**config.mk**
```make
export PLATFORM = asap7
export DESIGN_NAME = cgra_pe_tile_flat
export DESIGN_NICKNAME = d
export VERILOG_FILES = /design/src/rtl/cgra_pkg.sv /design/src/rtl/cgra_pe_tile_if.sv /design/src/rtl/cgra_pe_alu.sv /design/src/rtl/cgra_pe_tile.sv /design/src/flat_wrapper.sv
export SDC_FILE = /design/constraint.sdc
export NUM_CORES = 1
export LEC_CHECK = 0
export ABC_AREA = 1
export BUFFER_PORTS_ARGS = -buffer_cell BUFx2_ASAP7_75t_R
export CORE_AREA = 2 2 20.6 20.8
export CORNER = TC
export DETAILED_ROUTE_END_ITERATION = 6
export DIE_AREA = 0 0 22.6 22.8
export PLACE_DENSITY_LB_ADDON = 0.15
export REMOVE_ABC_BUFFERS = 1
export SETUP_SLACK_MARGIN = 2.0
export SLEW_MARGIN = 20
export SYNTH_ARGS = -nofsm -noshare
export SYNTH_HDL_FRONTEND = slang
export SYNTH_HIERARCHICAL = 1
export SYNTH_MINIMUM_KEEP_SIZE = 0
export SYNTH_SLANG_ARGS = --single-unit
```
**constraint.sdc**
```tcl
# times in ps, capacitances in fF
create_clock -name clk -period 650 [get_ports clk]
set_input_delay 65 -clock clk [delete_from_list [all_inputs] [get_ports clk]]
set_output_delay 65 -clock clk [all_outputs]
set_load 10 [all_outputs]
```
**src/rtl/cgra_pkg.sv**
```systemverilog
// Shared definitions for the CGRA processing element: command headers,
// op codes, CFG_OP field positions and the output-register state type.
package cgra_pkg;

    localparam logic [1:0] HDR_CFG_W  = 2'b00;
    localparam logic [1:0] HDR_CFG_OP = 2'b01;
    localparam logic [1:0] HDR_OPND   = 2'b10;
    localparam logic [1:0] HDR_FLUSH  = 2'b11;

    typedef enum logic [2:0] {
        OP_ADD3 = 3'b000,
        OP_AND3 = 3'b001,
        OP_MAC  = 3'b010,
        OP_MAX3 = 3'b011,
        OP_SUB  = 3'b100
    } op_e;

    localparam int CFG_OP_LSB      = 0;
    localparam int CFG_FWD_EN_BIT  = 3;
    localparam int CFG_FWD_DIR_BIT = 4;
    localparam int CFG_WSEL_LSB    = 5;

    typedef enum logic {
        OUT_EMPTY = 1'b0,
        OUT_FULL  = 1'b1
    } out_state_e;

endpackage

```
**src/rtl/cgra_pe_tile_if.sv**
```systemverilog
// Switch-side command/result channel of the PE tile.
// master = switch, slave = tile.
interface cgra_pe_tile_if #(
    parameter int DATA_W = 8
);
    logic              sw_in_valid;
    logic [DATA_W+1:0] sw_in_data;
    logic              sw_in_ready;
    logic              sw_out_valid;
    logic [DATA_W-1:0] sw_out_data;
    logic              sw_out_ready;

    modport master (
        output sw_in_valid, sw_in_data, sw_out_ready,
        input  sw_in_ready, sw_out_valid, sw_out_data
    );

    modport slave (
        input  sw_in_valid, sw_in_data, sw_out_ready,
        output sw_in_ready, sw_out_valid, sw_out_data
    );
endinterface

```
**src/rtl/cgra_pe_alu.sv**
```systemverilog
// Combinational datapath for the non-MAC ops; results saturate to all ones
// (or floor at zero for SUB) when SAT=1, otherwise wrap to DATA_W bits.
module cgra_pe_alu
    import cgra_pkg::*;
#(
    parameter int DATA_W   = 8,
    parameter int WEIGHT_W = 4,
    parameter int SAT      = 1
) (
    input  op_e                 op,
    input  logic [WEIGHT_W-1:0] weight,
    input  logic [DATA_W-1:0]   payload,
    input  logic [DATA_W-1:0]   e_data,
    input  logic [DATA_W-1:0]   w_data,
    output logic [DATA_W-1:0]   result
);
    localparam int SUM_W = DATA_W + 2;

    logic [DATA_W-1:0] w_ext;
    logic [DATA_W-1:0] max_v;
    logic [SUM_W-1:0]  sum;
    logic [DATA_W:0]   diff;

    // Full-precision intermediate values, then op select and clamp.
    always_comb begin
        w_ext  = DATA_W'(weight);
        sum    = SUM_W'(w_ext) + SUM_W'(e_data) + SUM_W'(w_data);
        diff   = {1'b0, payload} - {1'b0, w_ext};
        max_v  = (payload > e_data) ? payload : e_data;
        if (w_data > max_v) max_v = w_data;
        result = '0;
        case (op)
            OP_AND3: result = w_ext & e_data & w_data;
            OP_MAX3: result = max_v;
            OP_SUB:  result = (SAT != 0 && diff[DATA_W]) ? '0 : diff[DATA_W-1:0];
            default: result = (SAT != 0 && sum[SUM_W-1:DATA_W] != '0) ? '1 : sum[DATA_W-1:0];
        endcase
    end
endmodule

```
**src/rtl/cgra_pe_tile.sv**
```systemverilog
// CGRA processing element: weight/op configuration, MAC accumulator,
// one-deep result register toward the switch and neighbour forwarding.
module cgra_pe_tile
    import cgra_pkg::*;
#(
    parameter int DATA_W   = 8,
    parameter int WEIGHT_W = 4,
    parameter int N_W      = 4,
    parameter int ACC_W    = 16,
    parameter int SAT      = 1
) (
    input  logic              clk,
    input  logic              rst_n,
    cgra_pe_tile_if.slave     sw,
    input  logic              east_in_valid,
    input  logic [DATA_W-1:0] east_in_data,
    input  logic              west_in_valid,
    input  logic [DATA_W-1:0] west_in_data,
    output logic              east_out_valid,
    output logic [DATA_W-1:0] east_out_data,
    output logic              west_out_valid,
    output logic [DATA_W-1:0] west_out_data,
    output logic              acc_ovf
);
    localparam int WS_W   = $clog2(N_W);
    localparam int PROD_W = DATA_W + WEIGHT_W;

    logic [1:0]          hdr;
    logic [DATA_W-1:0]   payload;
    logic                accept;
    logic [WEIGHT_W-1:0] weights [N_W];
    op_e                 op_q;
    logic                fwd_en_q, fwd_dir_q;
    logic [WS_W-1:0]     wsel_q;
    logic [ACC_W-1:0]    acc_q;
    logic                acc_ovf_q;
    out_state_e          state_q, state_d;
    logic [DATA_W-1:0]   out_data_q;
    logic                opnd_compute, opnd_fwd, new_result;
    logic [WEIGHT_W-1:0] w_cur;
    logic [DATA_W-1:0]   e_opnd, w_opnd, alu_result, flush_result;
    logic [PROD_W-1:0]   product;
    logic [ACC_W:0]      mac_sum;

    assign hdr            = sw.sw_in_data[DATA_W+1:DATA_W];
    assign payload        = sw.sw_in_data[DATA_W-1:0];
    assign sw.sw_in_ready = (state_q == OUT_EMPTY) || sw.sw_out_ready;
    assign accept         = sw.sw_in_valid && sw.sw_in_ready;
    assign sw.sw_out_valid = (state_q == OUT_FULL);
    assign sw.sw_out_data  = out_data_q;
    assign acc_ovf        = acc_ovf_q;
    assign w_cur          = weights[wsel_q];

    // Decode the accepted command and prepare neighbour operands, MAC sum and flush value.
    always_comb begin
        opnd_fwd     = accept && hdr == HDR_OPND && fwd_en_q;
        opnd_compute = accept && hdr == HDR_OPND && !fwd_en_q;
        new_result   = (opnd_compute && op_q != OP_MAC) || (accept && hdr == HDR_FLUSH);
        e_opnd       = east_in_data;
        w_opnd       = west_in_data;
        // A silent neighbour is neutral for the op: zero, or all ones for AND3.
        if (!east_in_valid) e_opnd = (op_q == OP_AND3) ? '1 : '0;
        if (!west_in_valid) w_opnd = (op_q == OP_AND3) ? '1 : '0;
        product      = PROD_W'(payload) * PROD_W'(w_cur);
        mac_sum      = {1'b0, acc_q} + (ACC_W+1)'(product);
        flush_result = (SAT != 0 && acc_q[ACC_W-1:DATA_W] != '0) ? '1 : acc_q[DATA_W-1:0];
    end

    cgra_pe_alu #(
        .DATA_W   (DATA_W),
        .WEIGHT_W (WEIGHT_W),
        .SAT      (SAT)
    ) u_alu (
        .op      (op_q),
        .weight  (w_cur),
        .payload (payload),
        .e_data  (e_opnd),
        .w_data  (w_opnd),
        .result  (alu_result)
    );

    // Configuration registers: weight slots, op, forward enable/direction, weight select.
    always_ff @(posedge clk or negedge rst_n) begin
        if (!rst_n) begin
            for (int unsigned i = 0; i < N_W; i++) weights[i] <= '0;
            op_q      <= OP_ADD3;
            fwd_en_q  <= 1'b0;
            fwd_dir_q <= 1'b0;
            wsel_q    <= '0;
        end else if (accept && hdr == HDR_CFG_W) begin
            weights[payload[WEIGHT_W +: WS_W]] <= payload[WEIGHT_W-1:0];
        end else if (accept && hdr == HDR_CFG_OP) begin
            op_q      <= op_e'(payload[CFG_OP_LSB +: 3]);
            fwd_en_q  <= payload[CFG_FWD_EN_BIT];
            fwd_dir_q <= payload[CFG_FWD_DIR_BIT];
            wsel_q    <= payload[CFG_WSEL_LSB +: WS_W];
        end
    end

    // Accumulator with sticky wrap flag; FLUSH clears both.
    always_ff @(posedge clk or negedge rst_n) begin
        if (!rst_n) begin
            acc_q     <= '0;
            acc_ovf_q <= 1'b0;
        end else if (accept && hdr == HDR_FLUSH) begin
            acc_q     <= '0;
            acc_ovf_q <= 1'b0;
        end else if (opnd_compute && op_q == OP_MAC) begin
            acc_q <= mac_sum[ACC_W-1:0];
            if (mac_sum[ACC_W]) acc_ovf_q <= 1'b1;
        end
    end

    // One-cycle forward pulses toward the selected neighbour.
    always_ff @(posedge clk or negedge rst_n) begin
        if (!rst_n) begin
            east_out_valid <= 1'b0;
            west_out_valid <= 1'b0;
            east_out_data  <= '0;
            west_out_data  <= '0;
        end else begin
            east_out_valid <= opnd_fwd && !fwd_dir_q;
            west_out_valid <= opnd_fwd && fwd_dir_q;
            if (opnd_fwd && !fwd_dir_q) east_out_data <= payload;
            if (opnd_fwd && fwd_dir_q)  west_out_data <= payload;
        end
    end

    // Result register; only loads on accept, which implies it is empty or draining.
    always_ff @(posedge clk or negedge rst_n) begin
        if (!rst_n) out_data_q <= '0;
        else if (new_result) out_data_q <= (hdr == HDR_FLUSH) ? flush_result : alu_result;
    end

    // Output FSM state register.
    always_ff @(posedge clk or negedge rst_n) begin
        if (!rst_n) state_q <= OUT_EMPTY;
        else        state_q <= state_d;
    end

    // Output FSM next state: a new result wins over draining.
    always_comb begin
        state_d = state_q;
        if (new_result) state_d = OUT_FULL;
        else if (state_q == OUT_FULL && sw.sw_out_ready) state_d = OUT_EMPTY;
    end
endmodule

```
**src/flat_wrapper.sv**
```systemverilog
// flat-port wrapper written by rule: the top's interface ports become plain ports
module cgra_pe_tile_flat import cgra_pkg::*;
#(
    parameter int DATA_W   = 8,
    parameter int WEIGHT_W = 4,
    parameter int N_W      = 4,
    parameter int ACC_W    = 16,
    parameter int SAT      = 1
)
  (clk, rst_n, east_in_valid, east_in_data, west_in_valid, west_in_data, east_out_valid, east_out_data, west_out_valid, west_out_data, acc_ovf, sw_sw_in_valid, sw_sw_in_data, sw_sw_out_ready, sw_sw_in_ready, sw_sw_out_valid, sw_sw_out_data);
  cgra_pe_tile_if #(.DATA_W(DATA_W)) sw_i ();
  input  logic clk;
  input  logic rst_n;
  input  logic east_in_valid;
  input  logic [DATA_W-1:0] east_in_data;
  input  logic west_in_valid;
  input  logic [DATA_W-1:0] west_in_data;
  output logic east_out_valid;
  output logic [DATA_W-1:0] east_out_data;
  output logic west_out_valid;
  output logic [DATA_W-1:0] west_out_data;
  output logic acc_ovf;
  input wire logic [$bits(sw_i.sw_in_valid)-1:0] sw_sw_in_valid;
  input wire logic [$bits(sw_i.sw_in_data)-1:0] sw_sw_in_data;
  input wire logic [$bits(sw_i.sw_out_ready)-1:0] sw_sw_out_ready;
  output wire logic [$bits(sw_i.sw_in_ready)-1:0] sw_sw_in_ready;
  output wire logic [$bits(sw_i.sw_out_valid)-1:0] sw_sw_out_valid;
  output wire logic [$bits(sw_i.sw_out_data)-1:0] sw_sw_out_data;
  assign sw_i.sw_in_valid = sw_sw_in_valid;
  assign sw_i.sw_in_data = sw_sw_in_data;
  assign sw_i.sw_out_ready = sw_sw_out_ready;
  assign sw_sw_in_ready = sw_i.sw_in_ready;
  assign sw_sw_out_valid = sw_i.sw_out_valid;
  assign sw_sw_out_data = sw_i.sw_out_data;
  cgra_pe_tile #(.DATA_W(DATA_W), .WEIGHT_W(WEIGHT_W), .N_W(N_W), .ACC_W(ACC_W), .SAT(SAT)) u_core (.clk(clk), .rst_n(rst_n), .sw(sw_i), .east_in_valid(east_in_valid), .east_in_data(east_in_data), .west_in_valid(west_in_valid), .west_in_data(west_in_data), .east_out_valid(east_out_valid), .east_out_data(east_out_data), .west_out_valid(west_out_valid), .west_out_data(west_out_data), .acc_ovf(acc_ovf));
endmodule
```
-- Yosys cells after proc, flatten, opt, wreduce, memory -nomap -nowiden
Cells that the tools add are included.
- add/subtract/negate cells: 4
- bitwise operators: 6
- magnitude comparators: 5
- reductions and logical operators: 25
- mux-type cells: 23
- equality and inequality tests: 8
- $mul: 1
- operators with widths (cell ; count):
    8-bit two-way mux ; 9
    16-bit two-way mux ; 2
    8-bit case mux with 3 select lines ; 1
    16-bit by 12-bit adder with 17-bit output ; 1
    16-bit bitwise mux ; 1
    8-bit greater-than comparator ; 2
    1-bit logical AND ; 13
    8-bit by 4-bit multiplier with 12-bit output ; 1
    4-bit two-way mux ; 3
    10-bit by 8-bit adder with 10-bit output ; 1
    4-bit by 8-bit adder with 9-bit output ; 1
    8-bit by 4-bit subtractor with 9-bit output ; 1
    4-bit by 8-bit bitwise AND with 8-bit output ; 1
    8-bit bitwise AND ; 1
    4-bit binary-select mux with 2-bit select ; 1
    4-bit demux with 2-bit select ; 1
    2-bit nonzero test ; 4
    8-bit nonzero test ; 1
    3-bit by 2-bit equality test with 1-bit output, second input constant ; 2
    3-bit >= comparator, second input constant ; 2
    2-bit inverter with 3-bit output ; 2
    1-bit two-way mux ; 5
    2-bit equality test, second input constant ; 2
    2-bit AND reduction ; 2
    9 further kinds ; 12
- output and inout port bits: 29
- register bits after elaboration: 67
- input bits: 32
- word-level logic and storage cells: 88

-- Logic depth before layout (Yosys ltp)
Gate-level depths: netlist of run 1.
- depth in word-level cells: 10
- depth in mapped cells: 27
- mapped depth without buffers: 25

-- Modules after synthesis
Netlist of run 1, hierarchy kept.
- by module, submodules not included (module ; times used ; area each (um^2) ; cells each ; sequential area each (um^2)):
    cgra_pe_tile ; 1 ; 72.098 ; 567 ; 25.398
    cgra_pe_alu ; 1 ; 30.574 ; 291 ; 0.000

-- Least setup slack after synthesis of run 1
No wires, ideal clock.
- path type: reg-to-reg
- start: reg u_core.wsel_q[0]
- end: reg u_core.out_data_q[3], in the netlist u_core/sw.sw_out_data[3]
- arrival: 693.2 ps
- library setup time: 19.6 ps
- path buffers: 1
- required time: 630.4 ps
- period minus slack after synthesis: 712.8 ps
- cell stages (with the launch flop): 27
- path slack: -62.8 ps
- cells stage by stage: DFFASRHQNx1 > INVx3 > AO21x1 > AO21x1 > NAND2x1 > BUFx3 > AND2x2 > FAx1 > FAx1 > INVx1 > FAx1 > INVx1 > FAx1 > INVx1 > FAx1 > INVx1 > FAx1 > FAx1 > NAND2x1 > OA21x2 > INVx1 > NAND2x1 > NOR2x1 > AOI21x1 > INVx1 > AOI22x1 > AO21x1
- cells in the longest elaborated chain, start to end: 10
- elaborated cells between the ends (all ways): 14
- classes of those cells: 3 x add/sub; 7 x mux; 3 x bitwise; 1 x reduce/logical
- ends and longest elaborated chain (element ; RTL line ; RTL):
    from (decl) ; cgra_pe_tile.sv:34 ; logic [WS_W-1:0] wsel_q;
    from (signal assigned) ; cgra_pe_tile.sv:96 ; wsel_q <= payload[CFG_WSEL_LSB +: WS_W];
    2-bit inverter with 3-bit output (implied by the code) * ; cgra_pe_tile.sv:52 ; assign w_cur = weights[wsel_q];
    4-bit binary-select mux with 2-bit select * ; cgra_pe_tile.sv:52 ;
    4-bit two-way mux (implied by the code) * (2 in series) ; cgra_pe_tile.sv:52 ;
    via u_core.w_cur[0] ; cgra_pe_tile.sv:40 ; logic [WEIGHT_W-1:0] w_cur;
    4-bit by 8-bit adder with 9-bit output ; cgra_pe_alu.sv:27 ; sum = SUM_W'(w_ext) + SUM_W'(e_data) + SUM_W'(w_data);
    10-bit by 8-bit adder with 10-bit output ; cgra_pe_alu.sv:27 ;
    2-bit nonzero test ; cgra_pe_alu.sv:36 ; default: result = (SAT != 0 && sum[SUM_W-1:DATA_W] != '0) ? '1 : sum[DATA_W-1:0];
    8-bit two-way mux ; cgra_pe_alu.sv:36 ;
    8-bit case mux with 3 select lines * ; cgra_pe_alu.sv:32 ; case (op)
    via u_core.alu_result[3] ; cgra_pe_tile.sv:41 ; logic [DATA_W-1:0] e_opnd, w_opnd, alu_result, flush_result;
    8-bit two-way mux * ; cgra_pe_tile.sv:132 ; else if (new_result) out_data_q <= (hdr == HDR_FLUSH) ? flush_result : alu_result;
    to (signal assigned) ; cgra_pe_tile.sv:132 ;
    to (decl) ; cgra_pe_tile.sv:38 ; logic [DATA_W-1:0] out_data_q;
The timed path passes the listed nets; every way through them passes the cells marked *. The select of a mux whose other input is x is not followed.
A chain may end at the register's enable or synchronous reset.

-- Worst setup path after layout of run 1
- start: reg u_core.op_q[2]
- end: reg u_core.out_data_q[5], in the netlist u_core/sw.sw_out_data[5]
- cells in the longest elaborated chain, start to end: 9
- elaborated cells between the ends (all ways): 21
- classes of those cells: 2 x add/sub; 2 x order compare; 4 x eq/ne; 8 x mux; 2 x bitwise; 3 x reduce/logical
- ends and longest elaborated chain (element ; RTL line ; RTL):
    from (decl) ; cgra_pe_tile.sv:32 ; op_e op_q;
    from (signal assigned) ; cgra_pe_tile.sv:93 ; op_q <= op_e'(payload[CFG_OP_LSB +: 3]);
    3-bit by 1-bit equality test with 1-bit output * ; cgra_pe_tile.sv:62 ; if (!east_in_valid) e_opnd = (op_q == OP_AND3) ? '1 : '0;
    8-bit two-way mux * (2 in series) ; cgra_pe_tile.sv:62 ;
    via u_core.e_opnd[0] ; cgra_pe_tile.sv:41 ;
    4-bit by 8-bit adder with 9-bit output or 8-bit greater-than comparator (tied branches) ; cgra_pe_alu.sv:27, cgra_pe_alu.sv:29 ;
    10-bit by 8-bit adder with 10-bit output or 8-bit two-way mux (tied branches) ; cgra_pe_alu.sv:27, cgra_pe_alu.sv:29 ;
    2-bit nonzero test or 8-bit greater-than comparator (tied branches) ; cgra_pe_alu.sv:36, cgra_pe_alu.sv:30 ;
    8-bit two-way mux, on equally long branches ; cgra_pe_alu.sv:36, cgra_pe_alu.sv:30 ;
    8-bit case mux with 3 select lines * ; cgra_pe_alu.sv:32 ;
    via u_core.alu_result[5] ; cgra_pe_tile.sv:41 ;
    8-bit two-way mux * ; cgra_pe_tile.sv:132 ;
The timed path passes the listed nets; every way through them passes the cells marked *.

==> results of run 1 <==
## where the power goes
group	leakage, nW	switching, mW	internal, mW
combinational	72.9	0.467	0.400
sequential	11.3	0.0286	0.159
clock	2.10	0.0534	0.0366
total	86.3	0.549	0.595
## flip-flops by register name (all words and copies together) (netlist names)
name	cells
u_core/acc_q	16
u_core/weights	16
u_core/east_out_data	8
u_core/sw.sw_out_data	8
u_core/west_out_data	8
u_core/op_q	3
u_core/wsel_q	2
u_core/acc_ovf	1
u_core/east_out_valid	1
u_core/fwd_dir_q	1
u_core/fwd_en_q	1
u_core/sw.sw_out_valid	1
u_core/west_out_valid	1
## cell usage after synthesis, types with 3 or more instances
cell type,n
NOR3x1,9
XOR2x2,30
INVx3,5
INVx1,157
BUFx2,20
NAND2x2,9
NAND2x1,69
OAI21x1,50
XNOR2x2,4
OA21x2,15
DFFASRHQNx1,67
XOR2x1,4
XNOR2x1,3
AO32x1,10
AO21x1,89
NAND3x2,3
BUFx4f,3
AND2x4,3
OR2x2,8
NOR2x1,80
AOI21x1,50
NOR2x2,10
BUFx6f,4
OA211x2,4
AOI22x1,11
AND2x2,49
FAx1,33
OR3x1,7
NAND3x1,7
BUFx3,5
INVx2,6
AND3x1,20
## logic make-up (layout without fill, tap and decap cells)
kind of cell / Yosys count / after routing / synth area share
and+or+nand+nor: 279 / 280 / 0.2704
AOI/OAI and AO/OA: 233 / 233 / 0.2421
other: 1 / 67 / 0.0004260
DFF: 67 / 67 / 0.2474
buffers and inverters: 202 / 345 / 0.1065
xor gates and xnor gates: 41 / 41 / 0.06504
adders and majority gates: 35 / 35 / 0.06816
## path summary, 6_finish.rpt
path	end	slack, ps
setup / recovery	u_core/sw.sw_out_data[5]$_DFFE_PN0P_	-14
hold / removal	u_core/op_q[2]$_DFFE_PN0P_	5
setup reg to reg	u_core/sw.sw_out_data[5]$_DFFE_PN0P_	-14
hold reg to reg	u_core/acc_ovf$_DFFE_PN0P_	58
max in group asynchronous	u_core/sw.sw_out_data[3]$_DFFE_PN0P_	506
min in group clk	u_core/sw.sw_out_valid$_DFFE_PN0P_	23
## layer usage
metal / part of all wire / up-vias
M7: 0 / -
M6: 0 / 0
M5: 0.024 / 0
M4: 0.050 / 44
M3: 0.50 / 239
M2: 0.43 / 4390
M1: - / 2967
## per-stage QoR
| step | area [sq um] | instances |
|---|---|---|
| floorplan | 102.2 | 890 |
| global placement | 116.1 | 1150 |
| detailed placement | 116.1 | 1150 |
| CTS | 120.0 | 1190 |
| global route | 122.2 | 1206 |
| finish | 122.2 | 1206 |
## cell type report
type,instances,share of cell area
Sequential cell,67,0.2079
Clock buffer,10,0.009191
Clock inverter,6,0.004774
Timing Repair Buffer,161,0.1101
Inverter,168,0.06231
Tie cell,67,0.02399
Tap cell,138,0.03294
Multi-Input combinational cell,589,0.5488
## timing repair
item,CTS,global route
setup endpoints to repair,15,15
setup buffers,24,17
resized for setup,4,18
gates cloned,0,1
pin swaps,5,28
## cell usage in the layout, fill, tap and decap left out, types with 3 or more instances in the layout
master       Yosys  layout
AND2x2          49      45
AND2x4           3       7
AND3x1          20      20
AO21x1          89      88
AO32x1          10      10
AOI21x1         50      50
AOI22x1         11      11
BUFx2           20      60
BUFx3            5      97
BUFx4            0       9
BUFx6f           4       4
DFFASRHQNx1     67      67
FAx1            33      33
INVx1          157     155
INVx2            6       8
INVx3            5       6
NAND2x1         69      66
NAND2x2          9      13
NAND3x1          7       7
NAND3x2          3       3
NOR2x1          80      77
NOR2x2          10      13
NOR3x1           9       9
OA211x2          4       4
OA21x2          15      15
OAI21x1         50      50
OR2x2            8       8
OR3x1            7       7
TIEHIx1          1      67
XNOR2x1          3       3
XNOR2x2          4       4
XOR2x1           4       4
XOR2x2          30      30
==> impl_metrics.py, run 1 <==
metrics = {
    "floorplan": {
        "initial_core_util": 0.2975,
        "dieWidth_um": 22.60,
        "pin_count": 61,
        "die_h_um": 22.80,
        "num_rows": 69,
        "die_area_sq_um": 515.3,
        "fp.coreArea_sq_um": 345.1,
    },
    "critical_path": {
        "criticalPathCategory": "reg2reg",
        "cp-end-kind": "flop",
        "slowest_delay_ps": 65,
        "crit_slowest_cell": "DFFASRHQNx1",
        "critPathLaunchType": "flop",
        "arrival_ps": 712,
        "crit_top_cell": "FAx1",
        "crit_required_ps": 698,
        "reg2reg_depth": 26,
        "cp_top_family": "adder cells",
        "worst-path-stages": 26,
        "crit_start": "u_core/op_q[2]$_DFFE_PN0P_",
        "crit_buf_inv": 8,
        "worst-path-max-fanout": 3,
        "r2r-start": "u_core/op_q[2]$_DFFE_PN0P_",
    },
    "status": {
        "failed_checks": "setup timing",
        "outcome": "finished with violations",
    },
    "cells_and_area": {
        "fin_util": 0.3540,
        "drive_gt1_frac": 0.3155,
        "num-nets-final": 1128,
        "fill_cells": 1827,
        "num_antenna_cells": 0,
        "seqCellArea_sq_um": 25.40,
        "areaGrowthSynthToFinish_pct": 18.97,
        "multi_input_area_sq_um": 67.04,
    },
    "routing": {
        "drtIter0Drc": 105,
        "wl_m2_mm": 1.114,
        "postRouteAntennaNets": 0,
        "m3WireLength_mm": 1.288,
        "via_count": 7640,
        "drc": 0,
        "drt-total-wl_mm": 2.594,
        "viasPerCell": 6.335,
        "wl_per_cell_um": 2.151,
        "wl_m4_um": 129,
        "dr.pass1.iters": 3,
    },
    "timing": {
        "fin_crit_ps": 664.2,
        "rsz0062_at_grt": "yes",
        "hold_ws_ps": 4.779,
        "slew_violations": 0,
        "relSlewSlack": 0.3912,
        "setup_violations": 7,
        "finalSetupTns_ps": -61.85,
        "setup_slack_ps": -14.20,
        "finalCritPeriodShare": 1.022,
        "fin_skew_ps": 4.938,
        "fmax_ghz": 1.506,
        "hold_violations": 0,
        "tightest_slew_ps": 194.8,
    },
    "placed_design": {
        "dp_hpwl_mm": 2.113,
        "portBuffers": 60,
        "dp_slack_ps": -30.79,
        "finalWeightedCongestion": 0.5607,
    },
    "clocking": {
        "cts_buffers": 9,
        "clkLatencyLatePin_ps": 66,
        "htreeDepth": 3,
        "cts_tree": "done",
        "clk_pin_slew_ps": 27,
        "cts.sinks": 67,
        "clock_path_buffers": 2,
        "holdBufCountCts": 0,
        "cts_root_buf": "BUFx4",
    },
    "grt": {
        "use_m4": 0.01241,
        "grt_use_m3": 0.1210,
        "use_m2": 0.1453,
        "busiest_layer": "M2",
        "overflow": 0,
        "grt_max_degree": 55,
        "grt_pass1_wl_mm": 3.929,
        "grt_pass1_vias": 7119,
        "grtUsageTotal": 0.06043,
    },
    "power_and_ir_drop": {
        "p_leak_nw": 86.29,
        "total_power_mw": 1.144,
        "power_density_nw_per_um2": 9368,
        "ir_worst_vdd_v": 0.002591,
    },
    "yosys": {
        "ys_seq_area_frac": 0.2474,
        "ys_seq_elements": 67,
        "syn_avg_cell_area_sq_um": 0.1197,
        "yosysWarnings": 34,
        "synth_cells": 858,
        "syn_area_sq_um": 102.7,
        "synth-async-reset-ratio": 1.000,
        "synth_area_leaders": "DFFASRHQNx1 (25%), AO21x1 (7.6%), NOR2x1 (6.8%)",
        "yosys.area.top_type": "DFFASRHQNx1",
        "synth_cell_types": 41,
        "synth.top_cell.area_share": 0.2474,
        "synth-main-ff-cell": "DFFASRHQNx1",
    },
    "job": {
        "cap_violations": 0,
    },
    "hold_path": {
        "hold_path.class": "in2async",
    },
}
Note: power is estimated with default switching activity, not from simulation.
==> run 2, diff against run 1 <==
CORE_AREA = 2 2 20.4 20.6   (was 2 2 20.6 20.8)
DIE_AREA = 0 0 22.4 22.6   (was 0 0 22.6 22.8)
GPL_TIMING_DRIVEN = 1   (was unset)
SYNTH_HIERARCHICAL = unset   (was 1)
SYNTH_MINIMUM_KEEP_SIZE = unset   (was 0)
==> impl_metrics.py, run 2 <==
metrics = {
    "status": {
        "outcome": "finished with violations",
        "failed_checks": "setup timing",
    },
    "clocking": {
        "clk_pin_slew_ps": 23,
        "clock_path_buffers": 2,
        "cts_buffers": 9,
        "htreeDepth": 3,
        "clkLatencyLatePin_ps": 64,
        "cts_tree": "done",
        "cts.sinks": 67,
        "cts_root_buf": "BUFx4",
    },
    "timing": {
        "rsz0062_at_grt": "yes",
        "hold_violations": 0,
        "setup_violations": 13,
        "tightest_slew_ps": 149.6,
        "relSlewSlack": 0.5326,
        "fin_skew_ps": 4.773,
        "fin_crit_ps": 724.8,
        "fmax_ghz": 1.380,
        "finalCritPeriodShare": 1.115,
        "slew_violations": 0,
        "setup_slack_ps": -74.75,
    },
    "cells_and_area": {
        "fin_util": 0.3543,
        "fill_cells": 1756,
        "multi_input_area_sq_um": 65.01,
        "reg_top3": "u_core.acc_q (16), u_core.weights (16)",
        "num_antenna_cells": 0,
        "seqCellArea_sq_um": 25.40,
        "final_common_cell": "INVx1",
        "final_cell_mix": "INVx1 (143), BUFx3 (95), AO21x1 (85), NOR2x1 (83)",
        "drive_gt1_frac": 0.3174,
        "num-nets-final": 1105,
        "areaGrowthSynthToFinish_pct": 19.26,
    },
    "critical_path": {
        "arrival_ps": 771,
        "crit_required_ps": 696,
        "worst-path-max-fanout": 4,
        "cp-end-kind": "flop",
        "criticalPathCategory": "reg2reg",
        "critPathLaunchType": "flop",
    },
    "yosys": {
        "ys_seq_elements": 67,
        "synth_cell_types": 38,
        "ys_seq_area_frac": 0.2544,
        "synth-main-ff-cell": "DFFASRHQNx1",
        "syn_area_sq_um": 99.84,
        "synth_commonest_cells": "INVx1 (147), AO21x1 (85), NOR2x1 (84)",
        "yosysWarnings": 1,
        "synth-async-reset-ratio": 1.000,
        "syn_avg_cell_area_sq_um": 0.1187,
        "synth.top_cell.area_share": 0.2544,
        "synth_most_common_cell": "INVx1",
        "yosys.area.top_type": "DFFASRHQNx1",
        "synth_cells": 841,
        "synth_area_leaders": "DFFASRHQNx1 (25%), AOI21x1 (7.7%), AO21x1 (7.4%)",
    },
    "routing": {
        "viasPerCell": 6.329,
        "dr.pass1.iters": 4,
        "drtIter0Drc": 164,
        "wl_m2_um": 990,
        "via_count": 7481,
        "wl_m4_um": 120,
        "postRouteAntennaNets": 0,
        "m3WireLength_mm": 1.256,
        "drt-total-wl_mm": 2.441,
        "drc": 0,
        "wl_per_cell_um": 2.065,
    },
    "floorplan": {
        "die_area_sq_um": 506.2,
        "pin_count": 61,
        "num_rows": 68,
        "fp.coreArea_sq_um": 336.1,
        "initial_core_util": 0.2971,
        "die_h_um": 22.60,
        "dieWidth_um": 22.40,
    },
    "power_and_ir_drop": {
        "ir_worst_vdd_v": 0.002243,
        "power_density_nw_per_um2": 8956,
        "total_power_mw": 1.066,
        "p_leak_nw": 84.27,
    },
    "grt": {
        "grtUsageTotal": 0.05946,
        "grt_pass1_wl_mm": 3.812,
        "grt_max_degree": 41,
        "overflow": 0,
        "grt_pass1_vias": 7058,
    },
    "placed_design": {
        "dp_hpwl_mm": 2.013,
        "finalWeightedCongestion": 0.5546,
        "portBuffers": 60,
    },
    "job": {
        "cap_violations": 0,
    },
    "hold_path": {
        "hold_path.class": "in2async",
    },
}
[run 2: cell types whose count changed after synthesis, moves of 5 or more]
cell,delta
OAI21x1,-12
NAND3x1,+8
AOI22x1,-6
AO32x1,+5
INVx1,-10
INVx3,-5
BUFx2,+13
AOI21x1,+16
AND2x2,+10
NOR3x1,-7
NAND2x1,-6
[run 2: cell type report]
type,instances,share of cell area
tie,67,0.02461
inverter,151,0.05669
multi-input combinational,584,0.5460
tap,136,0.03330
clock inverter,4,0.002694
sequential,67,0.2133
timing repair buffer,161,0.1139
clock buffer,12,0.009551
[run 2: worst paths after layout]
check | cells past startpoint | from | to | slack (ps)
min in group clk | 3 | sw_sw_out_ready | u_core.sw.sw_out_valid$_DFFE_PN0P_ | 28
max in group asynchronous | 2 | rst_n | u_core.wsel_q[1]$_DFFE_PN0P_ | 505
hold / removal | 1 | rst_n | u_core.sw.sw_out_data[1]$_DFFE_PN0P_ | 18
hold reg to reg | 1 | u_core.sw.sw_out_data[7]$_DFFE_PN0P_ | u_core.sw.sw_out_data[7]$_DFFE_PN0P_ | 60
setup / recovery | 26 | u_core.wsel_q[0]$_DFFE_PN0P_ | u_core.acc_ovf$_DFFE_PN0P_ | -75
setup reg to reg | 26 | u_core.wsel_q[0]$_DFFE_PN0P_ | u_core.acc_ovf$_DFFE_PN0P_ | -75
[run 2: cells by family (layout without fill, tap and decap cells)]
group,after synthesis,count (layout),synth area share
adders and majority gates,32,32,0.06542
DFF,67,67,0.2544
other,1,67,0.0004381
xor gates and xnor gates,38,38,0.06133
and+or+nand+nor,280,280,0.2709
AOI/OAI and AO/OA,234,234,0.2494
buffers and inverters,189,328,0.09813
[run 2: layer usage]
metal / GRT usage / share of wire / vias up
M5: 0.01539 / 0.030 / 0
M2: 0.1343 / 0.41 / 4236
M6: 0 / 0 / 0
M7: 0 / 0 / -
M4: 0.01175 / 0.049 / 65
M1: - / - / 2939
M3: 0.1253 / 0.51 / 241
[run 2: through the flow]
stage	setup TNS (ps)	std cells	worst slack, ps	hold WS (ps)	instance area [sq um]
floorplan	-672.0	869	-137.0	43.84	99.63
global placement	-518.9	1149	-88.88	60.96	115.5
detailed placement	-548.7	1149	-97.32	60.73	115.5
CTS	-622.4	1177	-84.67	17.97	118.4
global route	-1014	1182	-104.2	14.17	119.1
finish	-578.4	1182	-74.75	17.65	119.1
[run 2: where the power goes]
| group | switching, mW | total, mW | internal (mW) |
|---|---|---|---|
| sequential | 0.0249 | 0.184 | 0.159 |
| combinational | 0.442 | 0.806 | 0.364 |
| clock | 0.0450 | 0.0770 | 0.0320 |
| total | 0.511 | 1.07 | 0.555 |
[run 2: repair_timing]
action / CTS / global route
setup buffers: 13 / 6
pin swaps: 32 / 18
endpoints found under the hold margin: 0 / 0
hold buffers: 0 / 0
gates resized for setup: 10 / 5
endpoints found under the setup margin: 15 / 15
[run 2: critical path, stage by stage, from the launching register on]
cell and delay (ps):
DFFASRHQNx1 67, BUFx3 29, AO21x1 21, AO21x1 23, NAND2x1 23, BUFx3 27
NAND2x2 10, XOR2x2 35, XOR2x2 29, FAx1 56, FAx1 31, INVx1 21
FAx1 32, INVx1 23, FAx1 35, AOI21x1 19, OR3x1 32, NAND2x1 14
AND2x2 23, OA22x2 26, NAND3x1 13, AOI22x1 22, NAND2x1 17, NOR2x1 16
AND2x2 25, AO21x1 18, AND2x2 19
==> run 3, diff against run 2 <==
RECOVER_POWER = 100   (was unset)
==> impl_metrics.py, run 3 (synthesis gave the netlist of run 2 again) <==
metrics = {
    "critical_path": {
        "crit_path_end": "u_core.acc_ovf$_DFFE_PN0P_",
        "regToRegSetupSlack_ps": -76,
        "crit_slowest_cell": "DFFASRHQNx1",
        "crit_required_ps": 696,
        "crit_start": "u_core.wsel_q[0]$_DFFE_PN0P_",
        "r2r-start": "u_core.wsel_q[0]$_DFFE_PN0P_",
        "criticalPathCategory": "reg2reg",
        "reg2reg_depth": 26,
        "worst-path-max-fanout": 4,
        "r2r_end": "u_core.acc_ovf$_DFFE_PN0P_",
        "crit_top_cell": "FAx1",
        "slowest_delay_ps": 68,
        "critPathLaunchType": "flop",
        "cp-end-kind": "flop",
        "arrival_ps": 771,
    },
    "floorplan": {
        "die_area_sq_um": 506.2,
        "fp.coreArea_sq_um": 336.1,
        "pin_count": 61,
        "die_h_um": 22.60,
        "num_rows": 68,
        "initial_core_util": 0.2971,
        "dieWidth_um": 22.40,
    },
    "routing": {
        "viasPerCell": 6.332,
        "dr.pass1.iters": 3,
        "wl_per_cell_um": 2.064,
        "m3WireLength_mm": 1.256,
        "drtIter0Drc": 152,
        "drt-total-wl_mm": 2.440,
        "drc": 0,
        "postRouteAntennaNets": 0,
        "via_count": 7485,
        "wl_m2_um": 983,
        "wl_m4_um": 126,
    },
    "timing": {
        "fmax_ghz": 1.378,
        "relSlewSlack": 0.4014,
        "fin_crit_ps": 725.5,
        "fin_skew_ps": 4.757,
        "slew_violations": 0,
        "finalSetupTns_ps": -576.2,
        "rsz0062_at_grt": "yes",
        "hold_violations": 0,
        "tightest_slew_ps": 191.5,
        "finalCritPeriodShare": 1.116,
        "setup_violations": 13,
        "setup_slack_ps": -75.50,
    },
    "grt": {
        "overflow": 0,
        "grt_pass1_wl_mm": 3.812,
        "grtUsageTotal": 0.05946,
        "grt_pass1_vias": 7058,
        "grt_max_degree": 41,
    },
    "clocking": {
        "cts_buffers": 9,
        "clk_pin_slew_ps": 23,
        "cts_root_buf": "BUFx4",
        "clock_path_buffers": 2,
        "htreeDepth": 3,
        "cts.sinks": 67,
        "cts_tree": "done",
        "holdBufCountCts": 0,
        "clkLatencyLatePin_ps": 64,
    },
    "cells_and_area": {
        "fill_cells": 1759,
        "num-nets-final": 1105,
        "areaGrowthSynthToFinish_pct": 19.22,
        "reg_top3": "u_core.acc_q (16), u_core.weights (16)",
        "final_common_cell": "INVx1",
        "drive_gt1_frac": 0.3174,
        "final_cell_mix": "INVx1 (143), BUFx3 (92), AO21x1 (85), NOR2x1 (83)",
        "final_area_sq_um": 119.0,
        "num_antenna_cells": 0,
    },
    "power_and_ir_drop": {
        "ir_worst_vdd_v": 0.002242,
        "p_leak_nw": 84.16,
        "power_density_nw_per_um2": 8953,
    },
    "placed_design": {
        "dp_hpwl_mm": 2.013,
        "dp_slack_ps": -97.32,
        "finalWeightedCongestion": 0.5546,
        "portBuffers": 60,
        "place_area_sq_um": 115.5,
    },
    "status": {
        "failed_checks": "setup timing",
        "outcome": "finished with violations",
    },
    "job": {
        "cap_violations": 0,
    },
    "hold_path": {
        "hold_path.class": "in2async",
    },
}
[run 3: cell types whose count changed in the layout (fill, tap and decap cells not counted)]
cell,change
BUFx2,+3
BUFx3,-3
[run 3: timing repair]
item / 4_1_cts / 5_1_grt
endpoints found under the setup margin: 15 / 15
hold endpoints to repair: 0 / 0
gates resized for setup: 10 / 5
setup buffers: 13 / 6
pin swaps: 32 / 18
[run 3: routing by layer]
metal	part of all wire	GRT usage	vias up
M7	0	0	-
M6	0	0	0
M5	0.030	0.01539	0
M4	0.052	0.01175	65
M3	0.51	0.1253	264
M2	0.40	0.1343	4217
M1	-	-	2939
[run 3: how the worst min path moves through the flow]
stage	startpoint	endpoint	slack [ps]	cells past startpoint
after floorplan	rst_n	u_core.acc_ovf$_DFFE_PN0P_	44	0
after global placement	u_core.sw.sw_out_data[7]$_DFFE_PN0P_	u_core.sw.sw_out_data[7]$_DFFE_PN0P_	61	1
after detailed placement	u_core.sw.sw_out_data[7]$_DFFE_PN0P_	u_core.sw.sw_out_data[7]$_DFFE_PN0P_	61	1
after CTS	rst_n	u_core.sw.sw_out_data[0]$_DFFE_PN0P_	18	1
after global routing	rst_n	u_core.sw.sw_out_data[5]$_DFFE_PN0P_	14	1
final	rst_n	u_core.sw.sw_out_data[1]$_DFFE_PN0P_	17	1
[run 3: power by group]
group | switching, mW | leakage (nW) | internal [mW]
Combinational | 0.441 | 71.2 | 0.364
Sequential | 0.0248 | 11.3 | 0.159
Clock | 0.0449 | 1.64 | 0.0320
Total | 0.511 | 84.2 | 0.554
[run 3: layout make-up]
class,instances,area (sq um),share of cell area
tie,67,2.931,0.02462
inverter,151,6.751,0.05671
clock inverter,4,0.3208,0.002695
clock buffer,12,1.137,0.009554
timing repair buffer,161,13.52,0.1135
sequential,67,25.40,0.2134
tap,136,3.966,0.03332
multi-input combinational,584,65.01,0.5462
[run 3: worst max-delay path: cells and delay by family (launching register included)]
kind,cells,cell delay (ps)
simple gates,10,191
fa+ha+maj,4,154
compound gates,6,129
buf+inv,4,99
flops,1,68
xor+xnor,2,64
[run 3: through the flow]
stage,instances,utilization,hold slack (ps),power [mW]
6_report,1182,0.3542,17.34,1.066
5_1_grt,1182,0.3542,14.09,1.116
4_1_cts,1177,0.3522,17.97,1.061
3_5_place_dp,1149,0.3436,60.73,0.9625
3_3_place_gp,1149,0.3436,60.96,0.9627
2_1_floorplan,869,-,43.84,0.7921
